### src/rtl/alu_seq_pkg.sv
// Shared constants for the ALU control sequencer: opcode encoding, IR field
// positions, FSM state type and opcode-class helpers.
package alu_seq_pkg;

  localparam int OPC_W   = 5;
  localparam int FIELD_W = 4;

  localparam int OPC_LSB = 27;
  localparam int RA_LSB  = 23;
  localparam int RB_LSB  = 19;
  localparam int RC_LSB  = 15;

  localparam logic [OPC_W-1:0] OP_AND  = 5'd0;
  localparam logic [OPC_W-1:0] OP_OR   = 5'd1;
  localparam logic [OPC_W-1:0] OP_ADD  = 5'd2;
  localparam logic [OPC_W-1:0] OP_SUB  = 5'd3;
  localparam logic [OPC_W-1:0] OP_MUL  = 5'd4;
  localparam logic [OPC_W-1:0] OP_DIV  = 5'd5;
  localparam logic [OPC_W-1:0] OP_SHR  = 5'd6;
  localparam logic [OPC_W-1:0] OP_SHRA = 5'd7;
  localparam logic [OPC_W-1:0] OP_SHL  = 5'd8;
  localparam logic [OPC_W-1:0] OP_ROR  = 5'd9;
  localparam logic [OPC_W-1:0] OP_ROL  = 5'd10;
  localparam logic [OPC_W-1:0] OP_NEG  = 5'd11;
  localparam logic [OPC_W-1:0] OP_NOT  = 5'd12;

  typedef enum logic [3:0] {
    ST_IDLE, ST_T0, ST_T1, ST_T2, ST_T3, ST_T4, ST_T5, ST_T6, ST_ERR
  } seq_state_t;

  function automatic logic op_is_wide(input logic [OPC_W-1:0] op);
    return (op == OP_MUL) || (op == OP_DIV);
  endfunction

  function automatic logic op_is_unary(input logic [OPC_W-1:0] op);
    return (op == OP_NEG) || (op == OP_NOT);
  endfunction

  function automatic logic op_is_illegal(input logic [OPC_W-1:0] op);
    return op > OP_NOT;
  endfunction

endpackage

### src/rtl/ir_class_decode.sv
// Combinational IR decode: register fields plus opcode class flags.
module ir_class_decode
  import alu_seq_pkg::*;
#(
  parameter int IR_W = 32
) (
  input  logic [IR_W-1:0]    ir,
  output logic [OPC_W-1:0]   op,
  output logic [FIELD_W-1:0] ra,
  output logic [FIELD_W-1:0] rb,
  output logic [FIELD_W-1:0] rc,
  output logic               is_wide,
  output logic               is_unary,
  output logic               is_illegal
);

  // Low immediate bits are irrelevant to register-format instructions.
  logic ir_unused;
  assign ir_unused = ^ir;

  assign op         = ir[OPC_LSB +: OPC_W];
  assign ra         = ir[RA_LSB +: FIELD_W];
  assign rb         = ir[RB_LSB +: FIELD_W];
  assign rc         = ir[RC_LSB +: FIELD_W];
  assign is_wide    = op_is_wide(op);
  assign is_unary   = op_is_unary(op);
  assign is_illegal = op_is_illegal(op);

endmodule

### src/rtl/alu_op_sequencer.sv
// Fetch/execute control sequencer for one register-format ALU instruction.
// Optional feature: ALU_SEQ_MEM_WAIT_EN stretches T1 until mem_rdy.
module alu_op_sequencer
  import alu_seq_pkg::*;
#(
  parameter int IR_W      = 32,
  parameter int REG_SEL_W = 4
) (
  input  logic                 clock,
  input  logic                 clear,
  input  logic                 start,
  input  logic                 mem_rdy,
  input  logic [IR_W-1:0]      ir,
  output logic [4:0]           opcode,
  output logic                 IncPC,
  output logic                 PCout,
  output logic                 Zlowout,
  output logic                 Zhighout,
  output logic                 MDRout,
  output logic                 Rout,
  output logic                 MARin,
  output logic                 PCin,
  output logic                 MDRin,
  output logic                 IRin,
  output logic                 Yin,
  output logic                 Zin,
  output logic                 Rin,
  output logic                 LOin,
  output logic                 HIin,
  output logic                 Read,
  output logic [REG_SEL_W-1:0] reg_sel,
  output logic                 busy,
  output logic                 done,
  output logic                 illegal
);

  seq_state_t state_reg, state_next;

  logic [OPC_W-1:0]   op;
  logic [FIELD_W-1:0] ra, rb, rc;
  logic               is_wide, is_unary, is_illegal;

  ir_class_decode #(.IR_W(IR_W)) u_decode (
    .ir         (ir),
    .op         (op),
    .ra         (ra),
    .rb         (rb),
    .rc         (rc),
    .is_wide    (is_wide),
    .is_unary   (is_unary),
    .is_illegal (is_illegal)
  );

`ifndef ALU_SEQ_MEM_WAIT_EN
  logic mem_rdy_unused;
  assign mem_rdy_unused = mem_rdy;
`endif

  always_ff @(posedge clock) begin
    if (clear) state_reg <= ST_IDLE;
    else       state_reg <= state_next;
  end

  always_comb begin
    state_next = state_reg;
    case (state_reg)
      ST_IDLE: if (start) state_next = ST_T0;
      ST_T0:   state_next = ST_T1;
`ifdef ALU_SEQ_MEM_WAIT_EN
      ST_T1:   if (mem_rdy) state_next = ST_T2;
`else
      ST_T1:   state_next = ST_T2;
`endif
      ST_T2: begin
        if (is_illegal)    state_next = ST_ERR;
        else if (is_unary) state_next = ST_T4;
        else               state_next = ST_T3;
      end
      ST_T3:   state_next = ST_T4;
      ST_T4:   state_next = ST_T5;
      ST_T5:   state_next = is_wide ? ST_T6 : ST_IDLE;
      ST_T6:   state_next = ST_IDLE;
      ST_ERR:  state_next = ST_IDLE;
      default: state_next = ST_IDLE;
    endcase
  end

  always_comb begin
    opcode   = '0;
    IncPC    = 1'b0;
    PCout    = 1'b0;
    Zlowout  = 1'b0;
    Zhighout = 1'b0;
    MDRout   = 1'b0;
    Rout     = 1'b0;
    MARin    = 1'b0;
    PCin     = 1'b0;
    MDRin    = 1'b0;
    IRin     = 1'b0;
    Yin      = 1'b0;
    Zin      = 1'b0;
    Rin      = 1'b0;
    LOin     = 1'b0;
    HIin     = 1'b0;
    Read     = 1'b0;
    reg_sel  = '0;
    done     = 1'b0;
    illegal  = 1'b0;
    busy     = (state_reg != ST_IDLE);
    case (state_reg)
      ST_T0: begin
        PCout = 1'b1;
        MARin = 1'b1;
        IncPC = 1'b1;
        Zin   = 1'b1;
      end
      ST_T1: begin
        Read  = 1'b1;
        MDRin = 1'b1;
`ifdef ALU_SEQ_MEM_WAIT_EN
        // The incremented PC is committed only once, in the data-valid cycle.
        Zlowout = mem_rdy;
        PCin    = mem_rdy;
`else
        Zlowout = 1'b1;
        PCin    = 1'b1;
`endif
      end
      ST_T2: begin
        MDRout = 1'b1;
        IRin   = 1'b1;
      end
      ST_T3: begin
        Rout    = 1'b1;
        Yin     = 1'b1;
        reg_sel = REG_SEL_W'(rb);
      end
      ST_T4: begin
        Rout    = 1'b1;
        Zin     = 1'b1;
        opcode  = op;
        reg_sel = is_unary ? REG_SEL_W'(rb) : REG_SEL_W'(rc);
      end
      ST_T5: begin
        Zlowout = 1'b1;
        if (is_wide) begin
          LOin = 1'b1;
        end else begin
          Rin     = 1'b1;
          reg_sel = REG_SEL_W'(ra);
          done    = 1'b1;
        end
      end
      ST_T6: begin
        Zhighout = 1'b1;
        HIin     = 1'b1;
        done     = 1'b1;
      end
      ST_ERR:  illegal = 1'b1;
      default: ;
    endcase
  end

endmodule

### config.mk
export PLATFORM = ihp-sg13g2
export DESIGN_NAME = alu_op_sequencer
export DESIGN_NICKNAME = d
export VERILOG_FILES = /design/src/rtl/alu_seq_pkg.sv /design/src/rtl/ir_class_decode.sv /design/src/rtl/alu_op_sequencer.sv
export SDC_FILE = /design/constraint.sdc
export NUM_CORES = 1
export LEC_CHECK = 0
export BUFFER_PORTS_ARGS = -buffer_cell sg13g2_buf_2
export CELL_PAD_IN_SITES_DETAIL_PLACEMENT = 1
export CELL_PAD_IN_SITES_GLOBAL_PLACEMENT = 2
export CORE_ASPECT_RATIO = 1.1
export CORE_UTILIZATION = 15
export DETAILED_ROUTE_END_ITERATION = 8
export PLACE_DENSITY_LB_ADDON = 0.2
export SLEW_MARGIN = 20
export SYNTH_ARGS = -nofsm -noshare
export SYNTH_HDL_FRONTEND = slang
export SYNTH_SLANG_ARGS = --single-unit
### constraint.sdc
create_clock -name clock -period 1.3 [get_ports clock]
set_clock_uncertainty 0.05 [all_clocks]
set_input_delay 0.195 -clock clock [delete_from_list [all_inputs] [get_ports clock]]
set_output_delay 0.195 -clock clock [all_outputs]
set_load 0.005 [all_outputs]
# [Yosys cells after proc, flatten, opt, wreduce, memory -nomap -nowiden]
# Cells that the tools add are included.
[word_totals] register_bits=4
[op_classes] order_cmp=1 n_eq_ne=13 muxes=23 reduce_logical=7
[op_table] cell="4-bit one-hot mux with 7 select lines" count=1
[op_table] cell="4-bit by 3-bit equality test with 1-bit output, second input constant" count=4
[op_table] cell="4-bit two-way mux" count=4
[op_table] cell="1-bit two-way mux" count=14
[op_table] cell="4-bit one-hot mux with 3 select lines" count=1
[op_table] cell="5-bit by 3-bit equality test with 1-bit output, second input constant" count=2
[op_table] cell="5-bit by 4-bit equality test with 1-bit output, second input constant" count=2
[op_table] cell="4-bit by 2-bit equality test with 1-bit output, second input constant" count=2
[op_table] cell="2-bit OR reduction" count=3
[op_table] cell="5-bit by 4-bit greater-than comparator with 1-bit output, second input constant" count=1
[op_table] cell="5-bit two-way mux" count=1
[op_table] cell="4-bit by 1-bit equality test with 1-bit output, second input constant" count=1
[op_table] cell="4-bit equality test, second input constant" count=1
[op_table] cell="4-bit zero test" count=1
[op_table] cell="4-bit nonzero test" count=1
[op_table] cell="3-bit two-way mux" count=1
[op_table] cell="1-bit logical OR" count=2
[op_table] cell="2-bit != test, second input constant" count=1
[op_table] cell="1-bit one-hot mux with 2 select lines" count=1

# [Logic depth before layout (Yosys ltp)]
# Gate-level depths: netlist of run 1.
[depth] ltp_word=5 depth_mapped=6

# [Hierarchy]
# Synthesis of run 1 repeated with hierarchy kept, for this count alone.
[unflattened] hier_cells=103 area_unflattened_um2=1065.1
[by_module_without_submodules] module="alu_op_sequencer" n_inst=1 cells_per_inst=76 area_per_inst_um2=834.6 seq_area_each_um2=196.0
[by_module_without_submodules] module="ir_class_decode" n_inst=1 cells_per_inst=27 area_per_inst_um2=230.4 seq_area_each_um2=0.0

# [Least setup slack after synthesis of run 1]
# Ideal clock, no wire load.
[synth_timing] path_kind="register -> output" start="register state_reg[3]" end="output port reg_sel[0]" arrival_time_ps=806 required_ps=1055 setup_slack_ps=249 stages_incl_launch_ff=6 n_path_buf=0 path_cell_list="dfrbpq_1 -> nand2b_1 -> nor2_1 -> and2_1 -> a22oi_1 -> o21ai_1"
[synth_between] elab_chain_len=2 elab_cells_between_ends=4 cone_classes="eq/ne (3); mux (1)"
[synth_lines] item="start, declared" line_no="alu_op_sequencer.sv:37" source="seq_state_t state_reg, state_next;"
[synth_lines] item="start signal, assigned" line_no="alu_op_sequencer.sv:61" source="else state_reg <= state_next;"
[synth_lines] item="4-bit by 3-bit equality test with 1-bit output" line_no="alu_op_sequencer.sv:110" source="case (state_reg)"
[synth_lines] item="4-bit one-hot mux with 3 select lines *" line_no="alu_op_sequencer.sv:110"
[synth_lines] item="end, declared" line_no="alu_op_sequencer.sv:31" source="output logic [REG_SEL_W-1:0] reg_sel,"
# Mark *: on every way between the ends. The rest lies on a longest branch, timed or not.

# [Worst setup path after layout of run 1]
[layout_timing] start="register state_reg[0]" end="output port reg_sel[0]"
# Same word-level chain as after synthesis.

==> impl_metrics.yaml, run 1 <==
run_status:
  status: "finished, final reports clean"
yosys:
  synth.most_common_cell: "and2_1"
  synthMuxAreaShare: 0
  syn-instance-count: 75
  synth_compound_area_frac: 0.162
  ys_seq_area_frac: 0.236
  yosys.area_share.simple: 0.506
  yosys.area.top_type: "dfrbpq_1"
  synth_xor_area_frac: 0
  yosysWarnings: 1
  synth_flop_cell: "dfrbpq_1"
  synth_comb_area_leader: "simple AND/OR/NAND/NOR gates"
  synth_cell_types: 21
  synth_top_area_share: 0.236
  yosys-top-cells-area: "dfrbpq_1 (24%), and2_1 (12%), nor2_1 (7.0%), nor3_1 (6.6%), o21ai_1 (6.6%)"
  avgSynthCellArea_sq_um: 11.1
  netlist_area_sq_um: 829
  synth_common_cells: "and2_1 (11), nor2_1 (8), buf_1 (7)"
  synth_seq_cells: 4
clock_network:
  numCtsBuffers: 3
  hold_buffers: 0
  cts_tree: "built"
  htree_levels: 1
  cts_sinks: 4
  cts_root_buffer: "buf_4"
  ctsLongestPathBuffers: 2
  clkTransAtPathRegs_ns: 0.03
  insertion_delay_ns: 0.15
global_routing:
  busiest_layer: "Metal2"
  grt_use_metal4: 0
  grt_overflow: 0
  grt.total_usage: 0.0355
  grt_max_degree: 9
  grt_pass1_vias: 693
  grt_util_metal2: 0.0924
  metal3_usage: 0.0540
  antenna_found_initial: 0
  grt_pass1_wl_mm: 4.49
power:
  p_int_mw: 0.334
  p_sw_mw: 0.105
  switching_share: 0.239
  p_comb_frac: 0.303
  p_leak_nw: 238
  seq_power_share: 0.429
  ir_worst_vdd_mv: 0.973
  power_frac_clock: 0.268
  cellPowerDensity_nw_per_um2: 317
sta:
  setup_viol_count_final: 0
  slew_headroom: 0.905
  hold_viol: 0
  finalMaxSlewViolations: 0
  drv_fanout: 0
  worst-slew-pin-transition_ns: 0.237
  fin_crit_sh: 0.926
  fmax_mhz: 830
  rsz0062_at_grt: "no"
  fin_tns_setup_ns: 0
  period_needed_ns: 1.20
floorplanning:
  pin_count: 64
  start_util: 0.155
  die_x_um: 106
  die_h_um: 113
  rows: 20
  core_area_sq_um: 5330
  nWellTaps: 0
  die-area_sq_um: 12000
detailed_routing:
  wl_mm: 3.18
  drt-pass1-iter-count: 3
  drt_iter0_drc: 16
  drc: 0
  antenna_left: 0
  wl_per_cell_um: 23.9
  num_vias: 643
  via_per_inst: 4.83
finish:
  finalNetCount: 171
  drive_gt1_frac: 0.459
  largest_reg_flops: 4
  syn_to_final_growth_pct: 67.2
  n_antenna_cell: 0
  fin_util: 0.260
critical_path:
  critPathArrivalTime_ns: 0.96
  cp-start-kind: "flip-flop"
  critPathRequiredTime_ns: 1.05
  path_max_fanout: 6
  r2r_cells: 4
  cp-end-kind: "primary output"
  crit_type: "reg -> out"
run:
  max_cap_viol_count: 0
hold_path:
  hold_path_class: "in -> reg"
  hold_path_depth: 3
placement:
  dp.final_hpwl_mm: 2.81
  place_congestion: 0.550
  port-buffer-count: 47
-- cell usage in the layout, fill, tap and decap left out --
| cell | instances |
|---|---|
| nand2_1 | 6 |
| buf_2 | 47 |
| tiehi | 4 |
| nor4_1 | 1 |
| nand2b_2 | 2 |
| dfrbpq_1 | 3 |
| and2_1 | 10 |
| nor4_2 | 1 |
| nand2b_1 | 2 |
| nor3_1 | 5 |
| buf_1 | 12 |
| inv_1 | 4 |
| buf_4 | 3 |
| a21oi_1 | 4 |
| or2_2 | 1 |
| or2_1 | 1 |
| nor2b_1 | 1 |
| dfrbpq_2 | 1 |
| a22oi_1 | 4 |
| nor2_1 | 6 |
| o21ai_1 | 6 |
| nand3b_1 | 2 |
| nor3_2 | 1 |
| and2_2 | 2 |
| or4_1 | 1 |
| nor2_2 | 2 |
| or3_2 | 1 |
-- timing repair --
| action | in CTS | in global routing |
|---|---|---|
| hold endpoints to repair | 0 | 0 |
| endpoints found under the setup margin | 1 | 11 |
| setup buffers | 0 | 4 |
| pin swaps | 0 | 3 |
| gates resized for setup | 1 | 6 |
-- per-stage QoR --
| stage | cells | setup slack [ns] | power [mW] | instance area [sq um] | hold WS (ns) |
|---|---|---|---|---|---|
| floorplan | 78 | 0.249 | 0.245 | 851 | 0.262 |
| global placement | 126 | 0.104 | 0.312 | 1280 | 0.373 |
| detailed placement | 126 | 0.0941 | 0.314 | 1280 | 0.369 |
| CTS | 129 | 0.0115 | 0.433 | 1330 | 0.208 |
| global route | 133 | 0.00119 | 0.464 | 1390 | 0.214 |
| finish | 133 | 0.0956 | 0.439 | 1390 | 0.206 |
-- metal layers --
metal   up-vias  wire length [um]
Metal1      365                 -
Metal2      278              1850
Metal3        0              1320
Metal4        0                 0
Metal5        -                 0
-- logic make-up (layout without fill, tap and decap cells) --
logic type,count (synthesis),after routing
AOI/OAI and AO/OA,14,14
DFF,4,4
other,1,4
and+or+nand+nor,45,45
buffers and inverters,11,66
-- path summary, 6_finish.rpt --
| check | from | end | slack [ns] |
|---|---|---|---|
| hold / removal | ir[31] | state_reg[3]$_SDFFE_PP0P_ | 0.21 |
| setup / recovery | state_reg[0]$_SDFFE_PP0P_ | reg_sel[0] | 0.1 |
| setup reg to reg | state_reg[3]$_SDFFE_PP0P_ | state_reg[1]$_SDFFE_PP0P_ | 0.25 |
| hold reg to reg | state_reg[3]$_SDFFE_PP0P_ | state_reg[0]$_SDFFE_PP0P_ | 0.40 |
-- area by class of cell --
class / count / area [sq um]
Timing Repair Buffer: 59 / 513
Inverter: 4 / 21.8
Fill cell: 446 / 3950
Tie cell: 4 / 29.0
Sequential cell: 4 / 198
Multi-Input combinational cell: 59 / 581
Clock buffer: 3 / 43.5
-- power groups by stage --
| stage | clock network, mW | logic [mW] | registers (mW) |
|---|---|---|---|
| detailed placement | 0 | 0.127 | 0.188 |
| global route | 0.124 | 0.150 | 0.190 |
| floorplan | 0 | 0.0567 | 0.189 |
| CTS | 0.119 | 0.128 | 0.186 |
| global placement | 0 | 0.125 | 0.187 |
| finish | 0.117 | 0.133 | 0.188 |
-- critical path, stage by stage (launching register included) --
cell      delay (ns)
dfrbpq_2        0.20
nand2b_2        0.13
nor2_1          0.09
and2_2          0.15
a22oi_1         0.09
o21ai_1         0.05
buf_2           0.10
No activity file was read; power rests on OpenSTA's default activity.
==> inputs of run 2 (changes only) <==
--- a/config.mk
+++ b/config.mk
@@ -6,7 +6,7 @@
 export NUM_CORES = 1
 export LEC_CHECK = 0
 export BUFFER_PORTS_ARGS = -buffer_cell sg13g2_buf_2
-export CELL_PAD_IN_SITES_DETAIL_PLACEMENT = 1
+export CELL_PAD_IN_SITES_DETAIL_PLACEMENT = 0
 export CELL_PAD_IN_SITES_GLOBAL_PLACEMENT = 2
 export CORE_ASPECT_RATIO = 1.1
 export CORE_UTILIZATION = 15
==> run 2 against run 1 <==
Sequential cell count unchanged. Non-clock buffer count decreased by 3. Via count decreased by 3.3%. Core utilization decreased by 0.51 points. Critical path depth unchanged. Sequential share of layout area increased by 0.15 points. Wire length decreased by 4.4%. Clock power about the same. Count of clock-buffer cells in the layout unchanged. Cell count decreased by 2.3%. Setup slack got worse by 0.0067 ns. First-iteration DRC count increased by 25%. Critical path type unchanged. Critical endpoint is now reg_sel[3].
==> impl_metrics.yaml, run 2 (same netlist as run 1, synthesis figures left out) <==
run_status:
  status: "finished, final reports clean"
sta:
  finalMaxSlewViolations: 0
  fmax_mhz: 826
  setup_viol_count_final: 0
  drv_fanout: 0
  fin_crit_sh: 0.932
  hold-worst-slack_ns: 0.203
  period_needed_ns: 1.21
  worst-slew-pin-transition_ns: 0.258
  hold_viol: 0
  slew_headroom: 0.897
  setup_ws_ns: 0.0889
global_routing:
  antenna_found_initial: 0
  grt_max_degree: 9
  grt.total_usage: 0.0339
  grt_overflow: 0
  grt_pass1_wl_mm: 4.36
  grt_pass1_vias: 660
detailed_routing:
  drt_iter0_drc: 20
  via_per_inst: 4.78
  wl_per_cell_um: 23.3
  wl_mm: 3.03
  antenna_left: 0
  num_vias: 622
  drc: 0
  drt-pass1-iter-count: 3
critical_path:
  cp_top_family: "simple AND/OR/NAND/NOR gates"
  crit_type: "reg -> out"
  path_max_fanout: 6
  slowest_delay_ns: 0.22
  cp-start-kind: "flip-flop"
  cp-end-kind: "primary output"
  cp_num_buf_inv: 1
  path_cells: "nand2b_1 -> nor2_1 -> and2_2 -> a22oi_1 -> o21ai_1 -> buf_2"
  critPathRequiredTime_ns: 1.05
  slowest_stage: "dfrbpq_1"
  critPathArrivalTime_ns: 0.97
power:
  cellPowerDensity_nw_per_um2: 316
  p_int_mw: 0.328
  p_leak_nw: 248
  seq_power_share: 0.435
  switching_share: 0.235
  p_sw_mw: 0.101
  power_frac_clock: 0.268
  p_comb_frac: 0.297
  ir_worst_vdd_mv: 1.15
finish:
  fillCellCount: 409
  drive_gt1_frac: 0.462
  final_common_cell: "buf_2"
  stdcell_area_sq_um: 1360
  fin_util: 0.255
  n_antenna_cell: 0
  largest_reg_flops: 4
  finalNetCount: 168
  final_cell_mix: "buf_2 (48), and2_1 (10), buf_1 (8)"
  syn_to_final_growth_pct: 63.9
  final_cells: 130
placement:
  place_congestion: 0.550
  place_area_sq_um: 1280
  port-buffer-count: 47
  dp.final_hpwl_mm: 2.67
  place_ws_ns: 0.0981
  dpl.cell_count: 126
floorplanning:
  nWellTaps: 0
  die_h_um: 113
  rows: 20
  die_x_um: 106
  start_util: 0.155
  die-area_sq_um: 12000
  core_area_sq_um: 5330
  pin_count: 64
hold_path:
  hold_path_class: "in -> reg"
clock_network:
  cts_sinks: 4
  ctsLongestPathBuffers: 2
  cts_root_buffer: "buf_4"
  clkTransAtPathRegs_ns: 0.03
  insertion_delay_ns: 0.15
  cts_tree: "built"
  numCtsBuffers: 3
  htree_levels: 1
run:
  max_cap_viol_count: 0
## run 2: worst paths after layout
path	from	endpoint	slack, ns	cells after the start
worst min register to register	state_reg[3]$_SDFFE_PP0P_	state_reg[0]$_SDFFE_PP0P_	0.40	2
worst min-delay path	ir[31]	state_reg[3]$_SDFFE_PP0P_	0.20	3
worst max register to register	state_reg[3]$_SDFFE_PP0P_	state_reg[1]$_SDFFE_PP0P_	0.24	4
worst max-delay path	state_reg[1]$_SDFFE_PP0P_	reg_sel[3]	0.09	6
## run 2: power groups by stage
stage               clock, mW  combinational (mW)  sequential (mW)
finish                  0.115               0.127            0.187
floorplan                   0              0.0567            0.189
global route            0.126               0.143            0.187
CTS                     0.118               0.127            0.186
global placement            0               0.125            0.187
detailed placement          0               0.126            0.187
## run 2: repair_timing
item | 4_1_cts | 5_1_grt
endpoints found under the setup margin | 0 | 12
gates resized for setup | 0 | 6
hold buffers | 0 | 0
setup buffers | 0 | 1
## run 2: worst min-delay path: cells and delay by family
| kind | cells | cell delay (ns) |
|---|---|---|
| buffers and inverters | 1 | 0.07 |
| AO/OA/AOI/OAI | 1 | 0.07 |
| AND/OR/NAND/NOR | 1 | 0.04 |
## run 2: cell type report
| cell class | count | area [sq um] | area share |
|---|---|---|---|
| timing repair buffer | 56 | 494 | 0.363 |
| inverter | 4 | 21.8 | 0.0160 |
| sequential | 4 | 196 | 0.144 |
| tie | 4 | 29.0 | 0.0214 |
| multi-input combinational | 59 | 575 | 0.423 |
| clock buffer | 3 | 43.5 | 0.0320 |
## run 2: per-layer routing
layer / wire length, um / share of wire / up-vias / global-route usage
Metal5: 0 / 0 / - / 0
Metal4: 0 / 0 / 0 / 0
Metal3: 1300 / 0.43 / 0 / 0.0527
Metal2: 1740 / 0.57 / 265 / 0.0871
Metal1: - / - / 357 / -
## run 2: through the flow
| stage | TNS (ns) | power [mW] |
|---|---|---|
| finish | 0 | 0.429 |
| global placement | 0 | 0.312 |
| floorplan | 0 | 0.245 |
| global route | -0.00107 | 0.457 |
| detailed placement | 0 | 0.313 |
| CTS | 0 | 0.431 |
